==> src/rtl/reg_write_queue.sv <==
// Write-buffering FIFO in front of the register file write port, with read forwarding.
// Optional macro REG_WRITE_QUEUE_COALESCE_EN merges a request into the youngest entry on an address match.
module reg_write_queue #(
  parameter int WORD_LEN = 8,
  parameter int ADDR_LEN = 4,
  parameter int DEPTH    = 4
) (
  input  logic                      clk,
  input  logic                      rst_n,
  input  logic                      in_valid,
  output logic                      in_ready,
  input  logic [ADDR_LEN-1:0]       in_addr,
  input  logic [WORD_LEN-1:0]       in_data,
  input  logic                      drain_en,
  output logic                      wr_en,
  output logic [ADDR_LEN-1:0]       wr_addr,
  output logic [WORD_LEN-1:0]       wr_data,
  input  logic [ADDR_LEN-1:0]       fwd_addr_a,
  input  logic [ADDR_LEN-1:0]       fwd_addr_b,
  output logic                      fwd_hit_a,
  output logic [WORD_LEN-1:0]       fwd_data_a,
  output logic                      fwd_hit_b,
  output logic [WORD_LEN-1:0]       fwd_data_b,
  output logic [$clog2(DEPTH):0]    count,
  output logic                      empty,
  output logic                      full
);

  localparam int PTR_W = $clog2(DEPTH);
  localparam int CNT_W = PTR_W + 1;

  logic [ADDR_LEN-1:0] q_addr [DEPTH];
  logic [WORD_LEN-1:0] q_data [DEPTH];
  logic [PTR_W-1:0]    head;
  logic [PTR_W-1:0]    tail;
  logic                push;
  logic                pop;
  logic                merge;
  logic                alloc;

  assign empty    = (count == '0);
  assign full     = (count == CNT_W'(DEPTH));
  assign in_ready = rst_n && !full;
  assign pop      = rst_n && drain_en && !empty;
  assign wr_en    = pop;
  assign wr_addr  = q_addr[head];
  assign wr_data  = q_data[head];
  assign push     = in_valid && in_ready;

`ifdef REG_WRITE_QUEUE_COALESCE_EN
  logic [PTR_W-1:0] young;
  assign young = tail - PTR_W'(1);
  // The youngest entry is only mergeable if it is not leaving this cycle.
  assign merge = push && !empty && (q_addr[young] == in_addr)
                 && !(pop && (count == CNT_W'(1)));
`else
  assign merge = 1'b0;
`endif

  assign alloc = push && !merge;

  always_ff @(posedge clk) begin
    if (!rst_n) begin
      count <= '0;
      head  <= '0;
      tail  <= '0;
    end else begin
      if (alloc) tail <= tail + PTR_W'(1);
      if (pop)   head <= head + PTR_W'(1);
      case ({alloc, pop})
        2'b10:   count <= count + CNT_W'(1);
        2'b01:   count <= count - CNT_W'(1);
        default: ;
      endcase
    end
  end

  // Entry storage carries no reset; validity comes only from count.
  always_ff @(posedge clk) begin
    if (alloc) begin
      q_addr[tail] <= in_addr;
      q_data[tail] <= in_data;
    end
`ifdef REG_WRITE_QUEUE_COALESCE_EN
    if (merge) q_data[young] <= in_data;
`endif
  end

  // Scan oldest to youngest so the last match (youngest) wins.
  always_comb begin
    fwd_hit_a  = 1'b0;
    fwd_data_a = '0;
    fwd_hit_b  = 1'b0;
    fwd_data_b = '0;
    for (int i = 0; i < DEPTH; i++) begin
      if (CNT_W'(i) < count) begin
        if (q_addr[head + PTR_W'(i)] == fwd_addr_a) begin
          fwd_hit_a  = 1'b1;
          fwd_data_a = q_data[head + PTR_W'(i)];
        end
        if (q_addr[head + PTR_W'(i)] == fwd_addr_b) begin
          fwd_hit_b  = 1'b1;
          fwd_data_b = q_data[head + PTR_W'(i)];
        end
      end
    end
  end

endmodule

==> config.mk <==
export PLATFORM = asap7
export DESIGN_NAME = reg_write_queue
export DESIGN_NICKNAME = d
export VERILOG_FILES = /design/src/rtl/reg_write_queue.sv
export SDC_FILE = /design/constraint.sdc
export NUM_CORES = 1
export LEC_CHECK = 0
export BUFFER_PORTS_ARGS = -buffer_cell BUFx2_ASAP7_75t_R
export CAP_MARGIN = 20
export CORE_ASPECT_RATIO = 0.8
export CORE_MARGIN = 1
export CORE_UTILIZATION = 50
export CORNER = BC
export DETAILED_ROUTE_END_ITERATION = 7
export GPL_TIMING_DRIVEN = 0
export PLACE_DENSITY_LB_ADDON = 0.3
export SETUP_SLACK_MARGIN = 10.0
export SYNTH_ARGS = -nofsm -noshare
export SYNTH_HDL_FRONTEND = slang
export SYNTH_SLANG_ARGS = --single-unit
==> constraint.sdc <==
# times in ps, capacitances in fF
create_clock -name clk -period 367 [get_ports clk]
set_input_delay 18.35 -clock clk [delete_from_list [all_inputs] [get_ports clk]]
set_output_delay 18.35 -clock clk [all_outputs]
set_load 5 [all_outputs]
# Word-level counts from Yosys, hierarchy flattened

Memories as Yosys holds them, arrays and structs flattened. A register that Yosys moved wholly into a read port is not among the register bits.
Cells that the tools add are included.

Equality and inequality tests: 11
Magnitude comparators: 4
Multiplexer cells: 39
Reduce and logical (&&, ||, !) cells: 8
Add/sub/neg operators: 6

Operator list:

| kind                                                                         | count |
|---|---|
| 8-bit two-way mux                                                            | 16 |
| 4-bit == test                                                                | 8 |
| 1-bit two-way mux                                                            | 18 |
| 2-bit two-way mux                                                            | 4 |
| 1-bit by 3-bit less-than comparator with 1-bit output (first input constant) | 2 |
| 2-bit by 3-bit less-than comparator with 1-bit output (first input constant) | 2 |
| 3-bit case mux with 2 select lines                                           | 1 |
| 2-bit by 1-bit adder with 2-bit output (second input constant)               | 2 |
| 2-bit adder (second input constant)                                          | 2 |
| 1-bit logical AND                                                            | 4 |
| 3-bit by 1-bit adder with 3-bit output (second input constant)               | 1 |
| 3-bit == test (second input constant)                                        | 1 |
| 3-bit logical NOT                                                            | 1 |
| 3-bit by 1-bit subtractor with 3-bit output (second input constant)          | 1 |
| 2-bit by 1-bit == test with 1-bit output (second input constant)             | 1 |
| 2-bit == test (second input constant)                                        | 1 |
| 1-bit logical NOT                                                            | 2 |
| 2-bit nonzero test                                                           | 1 |

Word-level logic and storage cells: 73
Register bits: 7
Input port bits: 24
Memories: 2
RAM bits: 48

Memory list:

| memory | depth | bits a word | rd ports | clocked after memory_dff | write ports | RTL line | source |
|---|---|---|---|---|---|---|---|
| q_data | 4     | 8           | 4        | 1                        | 1           | 33       | `logic [WORD_LEN-1:0] q_data [DEPTH];` |
| q_addr | 4     | 4           | 4        | 1                        | 1           | 32       | `logic [ADDR_LEN-1:0] q_addr [DEPTH];` |

# Depth between registers and ports, before layout

Gate-level depths: netlist of the first run.

Depth after elaboration: 9
Mapped depth: 10

# Worst setup path before layout of the first run

No wires, ideal clock.

Path kind: register -> output
Start: reg head[0]
End: out fwd_data_b[0]
Stages on the path, launching flop included: 9
Setup slack: 105.6 ps
Arrival time: 243.0 ps
Cell sequence: DFFHQNx1 -> BUFx3 -> NAND2x1 -> OA211x2 -> NOR2x1 -> XNOR2x2 -> OR5x2 -> OA211x2 -> OAI22x1

Longest elaborated chain between the ends: 9
Elaborated cells between the ends (all ways): 14
Classes of those cells: 3 x add/sub; 3 x eq/ne; 6 x mux; 2 x memory

RTL lines:

| element                                | RTL line | source |
|---|---|---|
| from (decl)                            | 34       | `logic [PTR_W-1:0] head;` |
| from (signal assigned)                 | 69       | `if (pop) head <= head + PTR_W'(1);` |
| 2-bit by 1-bit adder with 2-bit output | 101, 103 |  |
| memory read 4 x 4 bit                  | -        |  |
| 4-bit == test                          | 101      | `if (q_addr[head + PTR_W'(i)] == fwd_addr_b) begin` |
| 8-bit two-way mux                      | 101      |  |
| 8-bit two-way mux                      | 96       | `if (CNT_W'(i) < count) begin` |
| 8-bit two-way mux                      | 101      |  |
| 8-bit two-way mux                      | 96       |  |
| 8-bit two-way mux                      | 101      |  |
| 8-bit two-way mux (*)                  | 96       |  |
| to (decl)                              | 23       | `output logic [WORD_LEN-1:0] fwd_data_b,` |

Every way passes the cells marked *; elsewhere a longest branch is shown, timed or not.

# Final worst setup path of the first run

Start: reg head[0]
End: out fwd_data_b[7]

Same word-level chain as after synthesis.

==> impl_metrics.json, run 1 <==
{
  "required_ps": 349,
  "wl_m3_um": 899,
  "path_class": "register to output pin",
  "grt_overflow": 0,
  "fin_crit_ps": 344,
  "dp_hpwl_mm": 1.66,
  "root_buffer": "BUFx4",
  "nets": 822,
  "dieArea_um2": 216,
  "synth_nets": 735,
  "worst_pin_slew_ps": 57.1,
  "synth-simple-area-share_pct": 29.6,
  "wl_per_cell_um": 2.26,
  "synth-seq-cells": 57,
  "r2r_start": "head[0]",
  "first_pass_iters": 4,
  "leakagePower_nw": 62.9,
  "num_vias": 7118,
  "syn_avg_cell_area_um2": 0.113,
  "cp-end-kind": "output pin",
  "min_period_over_period_pct": 93.6,
  "wl_m2_um": 780,
  "grt_first_pass_wirelength_mm": 3.07,
  "cts_buffers": 9,
  "drt-vias-per-instance": 8.06,
  "rows": 41,
  "drc": 0,
  "die_h_um": 13.4,
  "drv_cap": 0,
  "vdd_drop_max_mv": 4.49,
  "seq_area_frac_synth_pct": 20.6,
  "cp_max_fo": 10,
  "die_w_um": 16.2,
  "instances_no_fill": 883,
  "skew_ps": 2.98,
  "reg2regPathDepth": 7,
  "start_kind": "register",
  "clock_latency_ps": 46,
  "synthesis.area_um2": 80.7,
  "finalSetupViolations": 0,
  "outcome": "finished clean",
  "clock_path_buffers": 2,
  "hold_end": "q_data[0][0]",
  "synth_comb_area_leader": "compound AO/OA/AOI/OAI gates",
  "fin_area_um2": 90.1,
  "path_clk_slew_ps": 15,
  "placed_cell_area_um2": 87.0,
  "grtUsageTotal_pct": 10.9,
  "hold_start": "in_data[0]",
  "synth_compound_area_share_pct": 33.5,
  "hold_path_class": "input pin to register",
  "pin_count": 61,
  "hold_viol_final": 0,
  "synth_cell_types": 33,
  "syn2layout_area_growth_pct": 11.7,
  "yosysWarnings": 1,
  "drt_first_iter_violations": 243,
  "port_buffers": 54,
  "synth_adder_area_share_pct": 0,
  "drive_gt1_share_pct": 40.2,
  "ff2ff_setup_slack_ps": 130,
  "fmax_mhz": 2910,
  "setup_tns_ps": 0,
  "totalWireLength_mm": 1.99,
  "synth_xor_area_share_pct": 7.79,
  "cts_tree": "done",
  "critical_path_arrival_ps": 325,
  "grt_setup_unrepaired": "no",
  "ant_nets": 0,
  "cts.sinks": 57,
  "hold_buffers": 13,
  "wl_m4_um": 271,
  "power_density_nw_per_um2": 13700,
  "cts_resized": 0,
  "grt_max_degree": 11,
  "slew_headroom_pct": 82.2,
  "htreeDepth": 3,
  "worstHoldPathCells": 3,
  "design.core.area_um2": 157,
  "start_util_pct": 51.5,
  "cts_setup_buffers": 0,
  "first_global_vias": 6120,
  "maxSlewViolCount": 0,
  "gp_congestion": 0.611,
  "synthCells": 711,
  "diodes": 0,
  "placedCellCount": 847
}
## kinds of logic after synthesis
family | Yosys count
flops | 57
compound gates | 256
simple gates | 249
xor+xnor | 39
buf+inv | 110
## stage by stage
step	utilization (%)	setup slack, ps	power [mW]	hold WS (ps)
5_1_grt	57.6	15.8	1.27	-0.199
3_5_place_dp	55.6	77.0	1.05	38.2
3_3_place_gp	55.6	76.5	1.04	38.0
4_1_cts	57.1	25.9	1.23	0.210
6_report	57.6	23.3	1.24	1.49
2_1_floorplan	-	106	0.954	21.9
## worst max path at each step
stage / start / endpoint / slack, ps / depth (start not counted)
3_5_place_dp: head[0] / fwd_data_b[7] / 77 / 9
2_1_floorplan: head[0] / fwd_data_b[0] / 106 / 8
3_3_place_gp: head[0] / fwd_data_b[7] / 76 / 9
6_report: head[0] / fwd_data_b[7] / 23 / 9
4_1_cts: head[0] / fwd_data_b[7] / 26 / 9
5_1_grt: head[0] / fwd_data_b[7] / 16 / 9
## cells in the mapped netlist
| cell | instances | share of area (%) |
|---|---|---|
| OR3x1 | 15 | 1.6 |
| INVx1 | 50 | 2.7 |
| NOR2x1 | 72 | 7.8 |
| NOR3x1 | 1 | 0.20 |
| AND2x2 | 25 | 2.7 |
| OA211x2 | 94 | 14 |
| AND5x2 | 3 | 1.1 |
| NAND3x2 | 1 | 0.36 |
| XNOR2x1 | 2 | 0.43 |
| AO211x2 | 1 | 0.29 |
| OR5x2 | 1 | 0.16 |
| OAI21x1 | 13 | 1.9 |
| OAI22x1 | 16 | 2.9 |
| OR2x2 | 2 | 0.22 |
| AOI21x1 | 8 | 1.2 |
| DFFHQNx1 | 57 | 21 |
| INVx2 | 3 | 0.22 |
| OR4x1 | 26 | 3.3 |
| AND3x1 | 14 | 1.5 |
| BUFx2 | 41 | 3.7 |
| AND5x1 | 3 | 0.43 |
| AO32x1 | 1 | 0.14 |
| AO21x2 | 2 | 0.25 |
| NAND2x1 | 71 | 7.7 |
| BUFx3 | 14 | 1.5 |
| AO21x1 | 114 | 12 |
| AOI22x1 | 1 | 0.18 |
| XNOR2x2 | 28 | 5.6 |
| NAND3x1 | 6 | 1.2 |
| OA21x2 | 6 | 0.76 |
| OR5x1 | 9 | 1.3 |
| XOR2x2 | 9 | 1.8 |
| BUFx6f | 2 | 0.36 |
## sequential cells by signal, indices dropped and copies added, names as in the netlist, named ones only
signal  count
q_data     32
q_addr     16
count       3
head        2
tail        2
## routing by layer
layer / share of wire (%) / up-vias / global-route usage (%)
M1: - / 2701 / -
M2: 39 / 3740 / 27.8
M3: 45 / 612 / 20.6
M4: 14 / 65 / 2.62
M5: 2.1 / 0 / 2.28
M6: 0 / 0 / 0
M7: 0 / - / 0
## cells in the final DEF (no fill, tap or decap), types with 3 or more instances in the layout
cell / Yosys / routed
AND2x2: 25 / 25
AND3x1: 14 / 14
AND5x1: 3 / 3
AND5x2: 3 / 3
AO21x1: 114 / 114
AOI21x1: 8 / 8
BUFx2: 41 / 117
BUFx3: 14 / 14
BUFx4: 0 / 9
DFFHQNx1: 57 / 57
INVx1: 50 / 50
INVx2: 3 / 3
NAND2x1: 71 / 71
NAND3x1: 6 / 6
NOR2x1: 72 / 72
OA211x2: 94 / 94
OA21x2: 6 / 6
OAI21x1: 13 / 13
OAI22x1: 16 / 16
OR3x1: 15 / 15
OR4x1: 26 / 26
OR5x1: 9 / 9
XNOR2x2: 28 / 28
XOR2x2: 9 / 9
## power breakdown
group	switching [mW]	internal, mW	leakage, nW	total, mW
logic	0.342	0.313	52.8	0.656
registers	0.0806	0.324	8.87	0.405
clock network	0.0845	0.0923	1.19	0.177
## worst max-delay path, cell delays in order (launching register included)
cell      delay, ps
DFFHQNx1         51
INVx1            24
BUFx3            29
AOI21x1          17
AO21x1           22
XNOR2x2          24
AND5x2           39
INVx2            26
OAI22x1          17
BUFx2            23
## layout make-up
type | instances | area [µm²]
fill | 882 | 66.5
multi-input combinational | 544 | 57.2
sequential | 57 | 16.6
timing repair buffer | 76 | 5.54
buffer | 57 | 4.51
tap | 82 | 2.39
inverter | 53 | 2.36
clock buffer | 12 | 1.39
clock inverter | 2 | 0.146
Power figures use the tool's default switching activity.
==> run 2, diff against run 1 <==
Settings changed: ABC_AREA set to 1.
Clock period 367 ps to 350 ps, I/O delays scaled along.
==> run 2 against run 1 <==
Design area grew 15%. Combinational power grew 32%. Via count rose by 0.28%. Critical endpoint is now fwd_data_b[6]. Non-clock buffer count increased by 23. Hold slack worse by 0.29 ps. Largest power group unchanged. Cell count up 18%.
==> impl_metrics.json, run 2 <==
{
  "outcome": "finished clean",
  "syn_avg_cell_area_um2": 0.109,
  "grt_max_degree": 11,
  "finalSetupViolations": 0,
  "maxSlewViolCount": 0,
  "fin_area_um2": 103,
  "grt_first_pass_wirelength_mm": 3.11,
  "hold_end": "q_addr[0][0]",
  "ant_nets": 0,
  "start_kind": "register",
  "synth-seq-cells": 57,
  "cts_tree": "done",
  "drv_cap": 0,
  "yosysTopAreaCell": "DFFHQNx1",
  "drive_gt1_share_pct": 25.6,
  "clock_path_buffers": 2,
  "drt-vias-per-instance": 6.87,
  "fin_crit_ps": 331,
  "path_clk_slew_ps": 15,
  "placed_cell_area_um2": 96.3,
  "synth.most_common_cell": "NOR2x1",
  "dieArea_um2": 237,
  "ys_top_cells_by_area": "DFFHQNx1 (19%), NOR2x1 (16%), AO21x1 (13%)",
  "cp-end-kind": "output pin",
  "synth_flop_cell": "DFFHQNx1",
  "first_pass_iters": 4,
  "grt_setup_unrepaired": "yes",
  "reg_top3": "q_data x32, q_addr x16, count x3",
  "htreeDepth": 3,
  "start_util_pct": 50.7,
  "nets": 970,
  "design.core.area_um2": 177,
  "fill_cells": 1032,
  "setup_tns_ps": 0,
  "hold_start": "in_addr[0]",
  "root_buffer": "BUFx4",
  "reg2regPathDepth": 10,
  "drt_first_iter_violations": 128,
  "cp_max_fo": 10,
  "synthDominantCellAreaShare_pct": 18.5,
  "async_flop_share_pct": 0,
  "worst_pin_slew_ps": 70.9,
  "required_ps": 333,
  "mostFrequentLayoutCells": "NOR2x1 (162), AO21x1 (131), BUFx2 (111)",
  "syn2layout_area_growth_pct": 15.2,
  "port_buffers": 54,
  "cts_buffers": 9,
  "dp_hpwl_mm": 1.68,
  "die_w_um": 17.0,
  "synthCells": 827,
  "drc": 0,
  "cts.sinks": 57,
  "min_period_over_period_pct": 94.6,
  "grtUsageTotal_pct": 10.2,
  "wl_per_cell_um": 1.95,
  "yosysWarnings": 1,
  "rows": 44,
  "ff2ff_setup_slack_ps": 113,
  "totalWireLength_mm": 2.03,
  "vdd_drop_max_mv": 3.38,
  "gp_congestion": 0.586,
  "power_density_nw_per_um2": 14900,
  "num_vias": 7138,
  "worstHoldPathCells": 3,
  "leakagePower_nw": 67.0,
  "hold_viol_final": 0,
  "largest_reg_flops": 32,
  "critical_path_arrival_ps": 314,
  "seq_area_frac_synth_pct": 18.5,
  "r2r_start": "count[1]",
  "skew_ps": 2.14,
  "regMostFlops": "q_data",
  "synth_nets": 851,
  "hold_path_class": "input pin to register",
  "slew_headroom_pct": 77.9,
  "die_h_um": 14.0,
  "layout_commonest_cell": "NOR2x1",
  "reg2reg_to": "q_data[1][7]",
  "fmax_mhz": 3020,
  "synth_cell_types": 30,
  "pin_count": 61,
  "grt_overflow": 0,
  "synth.top_cells.by_count": "NOR2x1 (163), AO21x1 (131), NAND2x1 (108)",
  "clock_latency_ps": 44,
  "path_class": "register to output pin",
  "synthesis.area_um2": 89.8,
  "diodes": 0,
  "first_global_vias": 5995
}
## run 2: timing repair
action,4_1_cts,5_1_grt
cloned,0,2
hold endpoints to repair,52,11
pin swaps,1,8
resized for setup,0,4
endpoints found under the setup margin,1,18
hold buffers,13,6
setup buffers,0,33
## run 2: cell type report
class | instances | area [µm²] | area share [%]
sequential | 57 | 16.6 | 16.1
tap | 88 | 2.57 | 2.48
timing repair buffer | 107 | 8.57 | 8.29
inverter | 87 | 3.95 | 3.82
buffer | 49 | 4.37 | 4.23
multi-input combinational | 635 | 65.2 | 63.1
clock buffer | 16 | 2.07 | 2.00
## run 2: stage by stage
stage	util (%)	cells	setup WS, ps	total power, mW	hold WS, ps
floorplan	-	827	88.3	1.15	21.1
global placement	54.4	969	59.4	1.26	37.0
detailed placement	54.4	969	58.7	1.27	37.3
CTS	56.1	998	10.0	1.50	0.00396
global route	58.4	1039	8.83	1.59	0.0194
finish	58.4	1039	19.0	1.54	1.20
## run 2: metal layers
layer  global-route usage [%]  up-vias  wire [µm]
M4                       2.66       37        202
M3                       17.0      418        853
M2                       28.5     3755        944
M1                          -     2928          -
M7                          0        -          0
M5                       1.51        0         25
M6                          0        0          0
## run 2: kinds of logic (layout without fill, tap and decap cells)
family	count (synthesis)	count (layout)	share of synthesized area, %
compound gates	266	266	31.2
xor+xnor	12	12	2.14
buf+inv	136	259	9.28
flops	57	57	18.5
simple gates	356	357	38.9
## run 2: where the power goes
group / internal [mW] / switching, mW / total [mW] / leakage (nW)
clock: 0.148 / 0.0869 / 0.235 / 1.73
combinational: 0.355 / 0.508 / 0.863 / 56.4
sequential: 0.346 / 0.0935 / 0.440 / 8.88
## run 2: how the worst max path moves through the flow
stage	start	to	slack (ps)	depth (start not counted)
2_1_floorplan	register	fwd_data_a[0]	88	10
3_3_place_gp	head[0]	fwd_data_b[6]	59	15
3_5_place_dp	head[1]	fwd_data_b[6]	59	12
4_1_cts	head[0]	fwd_data_b[6]	10	15
5_1_grt	head[0]	fwd_data_b[3]	9	15
6_report	head[1]	fwd_data_b[6]	19	13
## run 2: worst max-delay path, cell delays in order, from the launching register on
cell and delay, ps:
DFFHQNx1 40, BUFx6f 19, XNOR2x2 31, BUFx6f 18
NAND2x1 15, AND2x2 19, NOR2x1 9, OAI21x1 16
NOR3x2 20, BUFx6f 22, NOR2x1 10, OAI21x1 10
NAND2x1 8, BUFx2 20
